$ cat config.mk
export PLATFORM = asap7
export DESIGN_NAME = ahb_arbiter
export DESIGN_NICKNAME = d
export VERILOG_FILES = /design/src/rtl/ahb_arbiter.sv
export SDC_FILE = /design/constraint.sdc
export NUM_CORES = 1
export LEC_CHECK = 0
export BUFFER_PORTS_ARGS = -buffer_cell BUFx2_ASAP7_75t_R
export CAP_MARGIN = 20
export CORE_UTILIZATION = 25
export CORNER = TC
export CTS_BUF_LIST = BUFx2_ASAP7_75t_R BUFx4_ASAP7_75t_R BUFx8_ASAP7_75t_R
export DETAILED_ROUTE_END_ITERATION = 7
export GPL_TIMING_DRIVEN = 0
export SYNTH_ARGS = -nofsm -noshare
export SYNTH_HDL_FRONTEND = slang
export SYNTH_SLANG_ARGS = --single-unit
export TNS_END_PERCENT = 100
$ cat constraint.sdc
# times in ps, capacitances in fF
create_clock -name HCLK -period 315 [get_ports HCLK]
set_input_delay 31.5 -clock HCLK [delete_from_list [all_inputs] [get_ports HCLK]]
set_output_delay 31.5 -clock HCLK [all_outputs]
set_load 1 [all_outputs]
$ cat src/rtl/ahb_arbiter.sv
// AHB bus arbiter: fixed-priority or round-robin grant for up to 16 masters,
// holding the grant across fixed-length bursts and locked sequences.
module ahb_arbiter #(
  parameter int NUM_MASTERS    = 3,
  parameter int DEFAULT_MASTER = 0,
  parameter int ARB_MODE       = 1
) (
  input  logic                   HCLK,
  input  logic                   HRESETn,
  input  logic [NUM_MASTERS-1:0] HBUSREQ,
  input  logic [NUM_MASTERS-1:0] HLOCK,
  input  logic [1:0]             HTRANS,
  input  logic [2:0]             HBURST,
  input  logic                   HREADY,
  input  logic [1:0]             HRESP,
  output logic [NUM_MASTERS-1:0] HGRANT,
  output logic [3:0]             HMASTER,
  output logic                   HMASTLOCK
);

  localparam logic [1:0] ST_ARB    = 2'd0;
  localparam logic [1:0] ST_BURST  = 2'd1;
  localparam logic [1:0] ST_LOCKED = 2'd2;

  localparam logic [1:0] TR_IDLE   = 2'b00;
  localparam logic [1:0] TR_NONSEQ = 2'b10;
  localparam logic [1:0] TR_SEQ    = 2'b11;
  localparam logic [1:0] RESP_OKAY = 2'b00;

  localparam logic [3:0]             DEF_IDX   = 4'(DEFAULT_MASTER);
  localparam logic [NUM_MASTERS-1:0] DEF_GRANT =
    {{(NUM_MASTERS-1){1'b0}}, 1'b1} << DEFAULT_MASTER;

  logic [NUM_MASTERS-1:0] grantQ, grantD;
  logic [3:0]             masterQ, masterD;
  logic                   mastLockQ, mastLockD;
  logic [4:0]             beatsQ, beatsD;
  logic [1:0]             stateQ, stateD;
  logic [3:0]             rrPtrQ, rrPtrD;

  logic [3:0]             grantIdx;
  logic [4:0]             beatsUpd;
  logic [3:0]             arbIdx;
  logic [NUM_MASTERS-1:0] arbGrant;
  logic                   curLock;
  logic                   holdBurst;
  logic                   relArb;

  always_comb begin
    grantIdx = '0;
    for (int i = 0; i < NUM_MASTERS; i++)
      if (grantQ[i]) grantIdx = 4'(i);
  end

  // Beats remaining after the transfer accepted at this edge.
  always_comb begin
    beatsUpd = beatsQ;
    case (HTRANS)
      TR_NONSEQ: begin
        case (HBURST)
          3'b010, 3'b011: beatsUpd = 5'd3;
          3'b100, 3'b101: beatsUpd = 5'd7;
          3'b110, 3'b111: beatsUpd = 5'd15;
          default:        beatsUpd = 5'd0;
        endcase
      end
      TR_SEQ:  beatsUpd = (beatsQ == 5'd0) ? 5'd0 : beatsQ - 5'd1;
      TR_IDLE: beatsUpd = 5'd0;
      default: beatsUpd = beatsQ;
    endcase
  end

  // Loops run backwards so the first candidate in search order is the last assignment.
  always_comb begin
    arbIdx = DEF_IDX;
    if (ARB_MODE == 0) begin
      for (int i = NUM_MASTERS - 1; i >= 0; i--)
        if (HBUSREQ[i]) arbIdx = 4'(i);
    end else begin
      for (int k = NUM_MASTERS; k >= 1; k--)
        if (HBUSREQ[(int'(rrPtrQ) + k) % NUM_MASTERS])
          arbIdx = 4'((int'(rrPtrQ) + k) % NUM_MASTERS);
    end
    for (int i = 0; i < NUM_MASTERS; i++)
      arbGrant[i] = (4'(i) == arbIdx);
  end

  always_comb begin
    grantD    = grantQ;
    masterD   = masterQ;
    mastLockD = mastLockQ;
    beatsD    = beatsQ;
    stateD    = stateQ;
    rrPtrD    = rrPtrQ;
    curLock   = |(HLOCK & grantQ);
    holdBurst = (beatsUpd >= 5'd2);
    relArb    = 1'b0;
    if (HREADY) begin
      masterD   = grantIdx;
      mastLockD = curLock;
      beatsD    = beatsUpd;
      // A held lock outranks burst release; a running burst outranks re-arbitration.
      case (stateQ)
        ST_BURST: begin
          if (holdBurst)    stateD = ST_BURST;
          else if (curLock) stateD = ST_LOCKED;
          else              relArb = 1'b1;
        end
        ST_LOCKED: begin
          if (curLock)        stateD = ST_LOCKED;
          else if (holdBurst) stateD = ST_BURST;
          else                relArb = 1'b1;
        end
        default: begin
          if (holdBurst) stateD = curLock ? ST_LOCKED : ST_BURST;
          else           relArb = 1'b1;
        end
      endcase
      if (relArb) begin
        grantD = arbGrant;
        if (arbGrant != grantQ) rrPtrD = arbIdx;
        stateD = (|(HLOCK & arbGrant)) ? ST_LOCKED : ST_ARB;
      end
    end else if (HRESP != RESP_OKAY) begin
      beatsD = 5'd0;
      stateD = ST_ARB;
    end
  end

  always_ff @(posedge HCLK or negedge HRESETn) begin
    if (!HRESETn) begin
      grantQ    <= DEF_GRANT;
      masterQ   <= DEF_IDX;
      mastLockQ <= 1'b0;
      beatsQ    <= 5'd0;
      stateQ    <= ST_ARB;
      rrPtrQ    <= DEF_IDX;
    end else begin
      grantQ    <= grantD;
      masterQ   <= masterD;
      mastLockQ <= mastLockD;
      beatsQ    <= beatsD;
      stateQ    <= stateD;
      rrPtrQ    <= rrPtrD;
    end
  end

  assign HGRANT    = grantQ;
  assign HMASTER   = masterQ;
  assign HMASTLOCK = mastLockQ;

endmodule

==> flow_summary_export.csv, run 1 <==
group,metric,value,unit
yosys,synth_compound_area_frac,0.314,
power,p_comb_frac,0.543,
floorplan,die_width,10.1,um
cts,path_clk_slew,27,ps
cts,clk_path_buf_depth,2,
setup_path,reg2reg_from,"beatsQ[3]",
cells_and_area,fin_cells,223,
yosys,avgSynthCellArea,0.132,um2
cells_and_area,final_common_cell,"BUFx2",
worst_hold_path,min_path_type,"in -> async",
timing,clock_skew,3.00,ps
power,p_leak,13.4,nW
yosys,netlist_instances,125,
job,maxCapViolCount,0,
timing,clock.fmax,3.48,GHz
timing,tightest_slew,71.6,ps
timing,setup_tns,0,ps
timing,post-route-min-period,287,ps
routing,drt_pass1_iterations,4,
timing,fin_crit_sh,0.912,
yosys,ys_seq_area_frac,0.346,
global_routing,grt_remaining_overflow,0,
yosys,synth_xor_area_frac,0.0594,
setup_path,required,342,ps
timing,finalMaxSlewViolations,0,
floorplan,die-area,102,um2
global_routing,grt_pass1_wl,491,um
setup_path,r2r_cells,7,
cts,cts_htree_levels,1,
place,dpl.hpwl,248,um
cts,cts_setup_buffers,0,
run_status,status,"complete, no violations",
timing,slew_headroom,0.776,
cells_and_area,syn_to_final_growth,25.4,%
timing,fin_ws,27.6,ps
setup_path,critical_path_class,"reg -> reg",
power,p_per_area,12100,mW/mm2
place,numPortBuffers,20,
floorplan,ios,24,
power,clkPwrFrac,0.123,
routing,wl_per_cell,1.35,um
power,p_int,0.152,mW
setup_path,crit_fanout,8,
routing,drt-total-wl,302,um
routing,ant_nets,0,
yosys,synth_comb_area_leader,"compound AO/OA/AOI/OAI gates",
timing,fin_hold_ws,3.90,ps
setup_path,cp.arrival,314,ps
power,p_switching,0.0973,mW
setup_path,rrSetupSlack,28,ps
cts,cts_resized,0,
cts,cts_hold_buf,1,
routing,viasPerCell,5.60,
setup_path,r2r-end,"rrPtrQ[0]",
cts,tritoncts,"done",
cells_and_area,final_nets,182,
cts,cts_made_buffers,3,
yosys,yosys.area_share.simple,0.178,
timing,setup_viol,0,
cells_and_area,drive_gt1_frac,0.333,
routing,drt_iter0_drc,13,
yosys,synth-seq-cells,15,
place,dp_slack,33.1,ps
cells_and_area,diodes,0,
floorplan,coreArea,63.0,um2
timing,rsz0062_at_grt,"false",
timing,hold_viol,0,
place,gp_congestion,0.554,
yosys,syn_area,16.4,um2
yosys,synth_cell_types,31,
setup_path,worstSetupEndpointType,"register",
floorplan,num_rows,29,
power,ir_drop,1570,uV
routing,route.vias.total,1249,
cells_and_area,fillCellCount,331,
global_routing,grt_pass1_vias,1187,
cts,cts.sinks,15,
floorplan,die_h,10.1,um
power,totalPowerFinal,0.249,mW
place,place_inst,218,
cts,clock_latency,43,ps
floorplan,initial_utilization,0.261,
cells_and_area,mostFrequentLayoutCells,"30 x BUFx2, 17 x INVx1, 15 x DFFASRHQNx1, 15 x TIEHIx1, 15 x AO21x1",
global_routing,grtUsageTotal,0.0376,
setup_path,start_kind,"register",
global_routing,grt_max_degree,16,
power,seqPwrFrac,0.334,
routing,drc,0,
power,power_switching_share,0.390,
yosys,synthAdderAreaFrac,0,
setup_path,crit_path_start,"beatsQ[3]",
cts,clock-root-buffer,"BUFx2",
yosys,yosys_warnings,1,
## synthesized netlist by cell type
cell / n / area (um2)
OAI22x1: 2 / 0.292
INVx1: 17 / 0.744
OR4x1: 1 / 0.102
XNOR2x2: 4 / 0.642
OR3x1: 4 / 0.350
AOI221x1: 2 / 0.408
TIELOx1: 1 / 0.0437
AO22x2: 1 / 0.146
AND4x1: 1 / 0.102
DFFASRHQNx1: 15 / 5.69
AO22x1: 1 / 0.131
TIEHIx1: 1 / 0.0437
NOR2x1: 4 / 0.350
OAI21x1: 2 / 0.233
AOI21x1: 6 / 0.700
INVx2: 1 / 0.0583
AND4x2: 1 / 0.117
OA211x2: 2 / 0.233
BUFx2: 5 / 0.365
BUFx6f: 3 / 0.437
AO222x2: 2 / 0.350
OA21x2: 5 / 0.510
XOR2x1: 1 / 0.175
AO32x1: 1 / 0.117
AO21x1: 15 / 1.31
AND3x1: 8 / 0.700
NOR3x1: 1 / 0.160
AND2x2: 5 / 0.437
NAND2x1: 7 / 0.612
XOR2x2: 1 / 0.160
AO221x1: 5 / 0.729
## worst max-delay path by stage
| stage | to | slack [ps] | depth (start not counted) |
|---|---|---|---|
| after floorplan | rrPtrQ[1] | 46 | 6 |
| after global placement | rrPtrQ[0] | 33 | 7 |
| after detailed placement | rrPtrQ[0] | 33 | 7 |
| after CTS | rrPtrQ[0] | 28 | 7 |
| after global routing | rrPtrQ[0] | 21 | 7 |
| final | rrPtrQ[0] | 28 | 7 |
## kinds of logic after synthesis
family,count (synthesis)
compound gates,44
simple gates,32
buf+inv,26
flops,15
xor+xnor,6
other cells,2
## critical path, cell delays in order (launching register included)
cell	delay [ps]
DFFASRHQNx1	62
BUFx6f	23
AND4x1	40
AO21x1	29
AOI21x1	16
NOR3x1	34
AND3x1	39
AO22x2	25
## registers in the layout (all words and copies together) (netlist names)
register / flops
stateQ: 2
HGRANT: 3
HMASTER: 2
HMASTLOCK: 1
rrPtrQ: 2
beatsQ: 5
## metrics by stage
step / area, um2 / util
after floorplan: 17.1 / -
after global placement: 20.3 / 0.321
after detailed placement: 20.3 / 0.321
after CTS: 20.6 / 0.327
after global routing: 20.6 / 0.327
final: 20.6 / 0.327
## layer usage
| layer | global-route usage | vias to the layer above | routed length [um] |
|---|---|---|---|
| M1 | - | 498 | - |
| M2 | 0.0776 | 682 | 120 |
| M3 | 0.0737 | 52 | 139 |
| M4 | 0.0142 | 17 | 25 |
| M5 | 0.0182 | 0 | 16 |
| M6 | 0 | 0 | 0 |
| M7 | 0 | - | 0 |
## cell type report
| type | instances | area [um2] | area share |
|---|---|---|---|
| Clock buffer | 4 | 0.292 | 0.0141 |
| Sequential cell | 15 | 5.69 | 0.276 |
| Timing Repair Buffer | 21 | 1.53 | 0.0743 |
| Tap cell | 58 | 1.69 | 0.0820 |
| Inverter | 18 | 0.802 | 0.0389 |
| Multi-Input combinational cell | 82 | 9.07 | 0.440 |
| Tie cell | 17 | 0.744 | 0.0361 |
| Buffer | 8 | 0.802 | 0.0389 |
## power by group through the flow
stage                     sequential, mW  clock (mW)  combinational (mW)
after floorplan                   0.0832           0               0.110
after global placement            0.0848           0               0.135
after detailed placement          0.0849           0               0.136
after CTS                         0.0834      0.0316               0.136
after global routing              0.0845      0.0328               0.143
final                             0.0833      0.0306               0.135
Note: power is estimated with default switching activity, not from simulation.
==> inputs of run 2 (changes only) <==
- PLACE_DENSITY: not set -> 0.53
==> run 2 against run 1 <==
  * Sequential cell count stayed put
  * Critical path depth stayed put
  * Count of clock-buffer cells in the layout is 1 lower
  * Power hardly changed
  * Global-route usage is 0.24 points higher
  * Via count is 1.6% higher
  * Cell count stayed put
  * First-iteration DRC count is 7.7% lower
  * Cell area hardly changed
  * Register-to-register slack worse by 2 ps
  * Die area stayed put
  * Fmax is 0.80% lower
  * Critical path type unchanged
  * Critical endpoint unchanged
  * Largest power group unchanged
==> flow_summary_export.csv, run 2 (same netlist as run 1, synthesis figures left out) <==
group,metric,value,unit
cts,cts_made_buffers,3,
setup_path,slowest_delay,64,ps
cells_and_area,top_register,"beatsQ",
place,dpl.hpwl,253,um
routing,wl_m2,131,um
setup_path,required,345,ps
timing,clock.fmax,3.45,GHz
power,ir_drop,2100,uV
cells_and_area,syn_to_final_growth,25.3,%
timing,tightest_slew,72.8,ps
global_routing,grt_remaining_overflow,0,
power,p_per_area,12100,mW/mm2
worst_hold_path,min_path_type,"in -> async",
cts,cts_htree_levels,1,
floorplan,num_rows,29,
timing,rsz0062_at_grt,"false",
timing,slew_headroom,0.772,
timing,finalMaxSlewViolations,0,
timing,post-route-min-period,290,ps
routing,viasPerCell,5.69,
routing,route.vias.total,1269,
setup_path,cp.arrival,320,ps
cts,tritoncts,"done",
setup_path,rrSetupSlack,25,ps
timing,setup_viol,0,
setup_path,worstSetupEndpointType,"register",
routing,drt_iter0_drc,12,
setup_path,reg2reg_from,"beatsQ[0]",
floorplan,die-area,102,um2
setup_path,crit_path_start,"beatsQ[0]",
global_routing,grt_pass1_vias,1212,
floorplan,die_width,10.1,um
cells_and_area,mostFrequentLayoutCells,"29 x BUFx2, 17 x INVx1, 15 x DFFASRHQNx1, 15 x TIEHIx1, 15 x AO21x1",
global_routing,grt_max_degree,16,
timing,setup_tns,0,ps
floorplan,ios,24,
cts,clock-root-buffer,"BUFx2",
place,gp_congestion,0.533,
cts,cts.sinks,15,
setup_path,cp_slowest_cell,"DFFASRHQNx1",
routing,wl_m3,147,um
timing,hold_viol,0,
cells_and_area,drive_gt1_frac,0.333,
cells_and_area,largest_register_ffs,5,
timing,clock_skew,4.06,ps
floorplan,initial_utilization,0.261,
cells_and_area,diodes,0,
setup_path,worstPathCellList,"BUFx6f -> AND2x2 -> AO21x1 -> AO221x1 -> NOR3x1 -> AND3x1 -> AO22x2",
global_routing,grtUsageTotal,0.0400,
setup_path,start_kind,"register",
cts,path_clk_slew,31,ps
setup_path,critical_path_class,"reg -> reg",
global_routing,grt_pass1_wl,524,um
setup_path,cp_top_family,"simple AND/OR/NAND/NOR gates",
routing,drc,0,
timing,fin_crit_sh,0.920,
cts,cts_hold_buf,1,
cts,cts_setup_buffers,0,
cells_and_area,final_common_cell,"BUFx2",
place,numPortBuffers,20,
run_status,status,"complete, no violations",
cts,cts_resized,0,
routing,drt-total-wl,321,um
power,p_leak,13.3,nW
routing,drt_pass1_iterations,4,
setup_path,crit_fanout,8,
routing,wl_per_cell,1.44,um
setup_path,path_buf_inv,1,
cts,clk_path_buf_depth,2,
cts,clock_latency,45,ps
cells_and_area,final_nets,182,
place,place_inst,218,
cells_and_area,fin_cells,223,
job,maxCapViolCount,0,
floorplan,coreArea,63.0,um2
routing,ant_nets,0,
floorplan,die_h,10.1,um
routing,wl_m4,34,um
-- run 2: final cells by class --
class	instances	area (um2)
Multi-Input combinational cell	82	9.07
Tap cell	58	1.69
Timing Repair Buffer	21	1.53
Clock inverter	1	0.0583
Fill cell	352	42.4
Inverter	18	0.802
Clock buffer	3	0.219
Buffer	8	0.802
Sequential cell	15	5.69
Tie cell	17	0.744
-- run 2: worst paths after layout --
check	depth (start not counted)	to
setup / recovery	7	rrPtrQ[0]
hold / removal	2	rrPtrQ[1]
setup reg to reg	7	rrPtrQ[0]
hold reg to reg	1	stateQ[0]
max in group asynchronous	2	HGRANT[0]
min in group HCLK	3	beatsQ[4]
-- run 2: through the flow --
stage / setup slack [ps] / util / hold WS [ps] / instance area (um2) / power (mW)
2_1_floorplan: 45.9 / - / 4.83 / 17.1 / 0.193
3_3_place_gp: 30.7 / 0.321 / 42.2 / 20.3 / 0.221
3_5_place_dp: 31.1 / 0.321 / 42.8 / 20.3 / 0.221
4_1_cts: 26.0 / 0.327 / 4.23 / 20.6 / 0.251
5_1_grt: 18.6 / 0.327 / 1.50 / 20.6 / 0.261
6_report: 25.3 / 0.327 / 2.42 / 20.6 / 0.249
-- run 2: metal layers --
metal  vias up  part of all wire  global-route usage
M2         696              0.41              0.0869
M3          65              0.46              0.0784
M7           -                 0                   0
M4          10              0.11              0.0223
M5           0             0.025             0.00719
M6           0                 0                   0
M1         498                 -                   -
-- run 2: worst register-to-register path: cells and delay by family, from the launching register on --
family	cells	stage delay [ps]
AO/OA/AOI/OAI	3	80
buffers and inverters	1	26
flip-flops	1	64
AND/OR/NAND/NOR	3	105
-- run 2: report_power, final --
part	total [mW]	leakage, nW	internal [mW]	switching, mW
sequential	0.0833	2.39	0.0687	0.0146
combinational	0.135	10.7	0.0701	0.0650
clock	0.0306	0.256	0.0107	0.0199
==> inputs of run 3 (changes only) <==
- BUFFER_PORTS_ARGS: -buffer_cell BUFx2_ASAP7_75t_R -> -buffer_cell BUFx4_ASAP7_75t_R
- CTS_CLUSTER_SIZE: not set -> 14
- RECOVER_POWER: not set -> 50
==> run 3 against run 2 <==
  * Worst hold slack better by 11 ps
  * Register-to-register slack worse by 2 ps
  * Count of clock-buffer cells in the layout unchanged
  * Cell area up 3.4%
  * Cell count increased by 0.90%
  * Fmax down 0.56%
  * Global-route usage rose by 0.14 points
  * First-iteration DRC count grew 67%
  * Setup slack lost 1.6 ps
  * Critical path depth is the same
  * Critical endpoint unchanged
  * Largest power group unchanged
==> flow_summary_export.csv, run 3 (same netlist as run 1, synthesis figures left out) <==
group,metric,value,unit
run_status,status,"complete, no violations",
cts,cts_resized,0,
setup_path,start_kind,"register",
routing,wl_m2,126,um
timing,rsz0062_at_grt,"false",
setup_path,crit_fanout,8,
timing,hold_viol,0,
setup_path,cp_top_family,"simple AND/OR/NAND/NOR gates",
global_routing,grt_pass1_wl,539,um
timing,setup_tns,0,ps
cells_and_area,syn_to_final_growth,29.5,%
timing,setup_viol,0,
global_routing,grt_max_degree,13,
setup_path,required,348,ps
cts,tritoncts,"done",
power,p_per_area,12200,mW/mm2
cts,cts_made_buffers,3,
cells_and_area,diodes,0,
cells_and_area,final_common_cell,"BUFx4",
cts,clock_latency,45,ps
job,maxCapViolCount,0,
cells_and_area,mostFrequentLayoutCells,"19 x BUFx4, 17 x INVx1, 15 x DFFASRHQNx1, 15 x TIEHIx1, 15 x AO21x1",
timing,post-route-min-period,291,ps
floorplan,die-area,102,um2
timing,fin_crit_sh,0.925,
place,dpl.hpwl,256,um
cts,cts_htree_levels,1,
routing,drt_pass1_iterations,2,
cts,cts.sinks,15,
setup_path,worstSetupEndpointType,"register",
timing,tightest_slew,74.5,ps
cts,clock-root-buffer,"BUFx2",
place,dp_slack,30.3,ps
timing,finalMaxSlewViolations,0,
power,p_leak,14.5,nW
global_routing,grtUsageTotal,0.0414,
timing,clock.fmax,3.43,GHz
global_routing,grt_pass1_vias,1248,
cells_and_area,top_register,"beatsQ",
routing,wl_m4,32,um
worst_hold_path,min_path_type,"in -> async",
setup_path,cp.arrival,324,ps
place,gp_congestion,0.535,
global_routing,grt_remaining_overflow,0,
routing,wl_per_cell,1.47,um
routing,drc,0,
routing,drt_iter0_drc,20,
cells_and_area,final_nets,184,
power,ir_drop,1990,uV
floorplan,die_h,10.1,um
routing,drt-total-wl,331,um
setup_path,cp_slowest_cell,"DFFASRHQNx1",
cts,cts_setup_buffers,0,
cells_and_area,largest_register_ffs,5,
timing,fin_ws,23.7,ps
floorplan,die_width,10.1,um
routing,viasPerCell,5.81,
timing,slew_headroom,0.767,
floorplan,coreArea,63.0,um2
setup_path,slowest_delay,66,ps
cts,path_clk_slew,31,ps
floorplan,num_rows,29,
setup_path,path_buf_inv,1,
cells_and_area,drive_gt1_frac,0.341,
floorplan,ios,24,
routing,wl_m3,165,um
place,numPortBuffers,20,
floorplan,initial_utilization,0.261,
setup_path,worstPathCellList,"BUFx6f -> AND2x2 -> AO21x1 -> AO221x1 -> NOR3x1 -> AND3x1 -> AO22x2",
routing,ant_nets,0,
setup_path,cp.depth,7,
setup_path,critical_path_class,"reg -> reg",
setup_path,r2r_cells,7,
routing,route.vias.total,1308,
cts,clk_path_buf_depth,2,
timing,clock_skew,3.43,ps
## run 3: final cells by class
cell class	count	area, um2
fillers	334	41.7
multi-input cells	82	9.07
flip-flops and latches	15	5.69
repair buffers	23	2.23
well taps	58	1.69
plain buffers	8	0.802
inverters	18	0.802
tie cells	17	0.744
clock buffers	3	0.219
clock inverters	1	0.0583
## run 3: what timing repair did
action,4_1_cts,5_1_grt
endpoints found under the setup margin,0,0
hold buffers,3,0
endpoints found under the hold margin,15,0
## run 3: stage by stage
stage | util | std cells | power (mW) | area (um2) | hold WS (ps)
after floorplan | - | 140 | 0.193 | 17.1 | 4.83
after detailed placement | 0.331 | 218 | 0.228 | 20.8 | 39.3
after CTS | 0.339 | 225 | 0.261 | 21.3 | 12.6
after global placement | 0.331 | 218 | 0.228 | 20.8 | 39.2
final | 0.338 | 225 | 0.259 | 21.3 | 13.3
after global routing | 0.338 | 225 | 0.269 | 21.3 | 13.3
## run 3: power by group
part	internal [mW]	leakage (nW)	total, mW	switching, mW
clock	0.0107	0.256	0.0314	0.0207
combinational	0.0780	11.8	0.144	0.0659
sequential	0.0687	2.39	0.0836	0.0149
## run 3: final timing paths
check                                 end  startpoint  slack (ps)
worst max-delay path            rrPtrQ[0]   beatsQ[0]          24
worst min-delay path            rrPtrQ[0]     HRESETn          13
worst max register to register  rrPtrQ[0]   beatsQ[0]          24
worst min register to register  stateQ[0]   stateQ[0]          63
max in group asynchronous       beatsQ[1]     HRESETn         248
min in group HCLK               beatsQ[4]   HTRANS[1]          21
## run 3: layer usage
| layer | vias up | share of wire | global-route usage |
|---|---|---|---|
| M7 | - | 0 | 0 |
| M6 | 0 | 0 | 0 |
| M3 | 66 | 0.50 | 0.0821 |
| M1 | 502 | - | - |
| M4 | 10 | 0.097 | 0.0219 |
| M2 | 730 | 0.38 | 0.0906 |
| M5 | 0 | 0.021 | 0.00634 |
## run 3: worst register-to-register path, stage by stage (launching register included)
cell,delay [ps]
DFFASRHQNx1,66
BUFx6f,26
AND2x2,24
AO21x1,20
AO221x1,36
NOR3x1,40
AND3x1,42
AO22x2,25
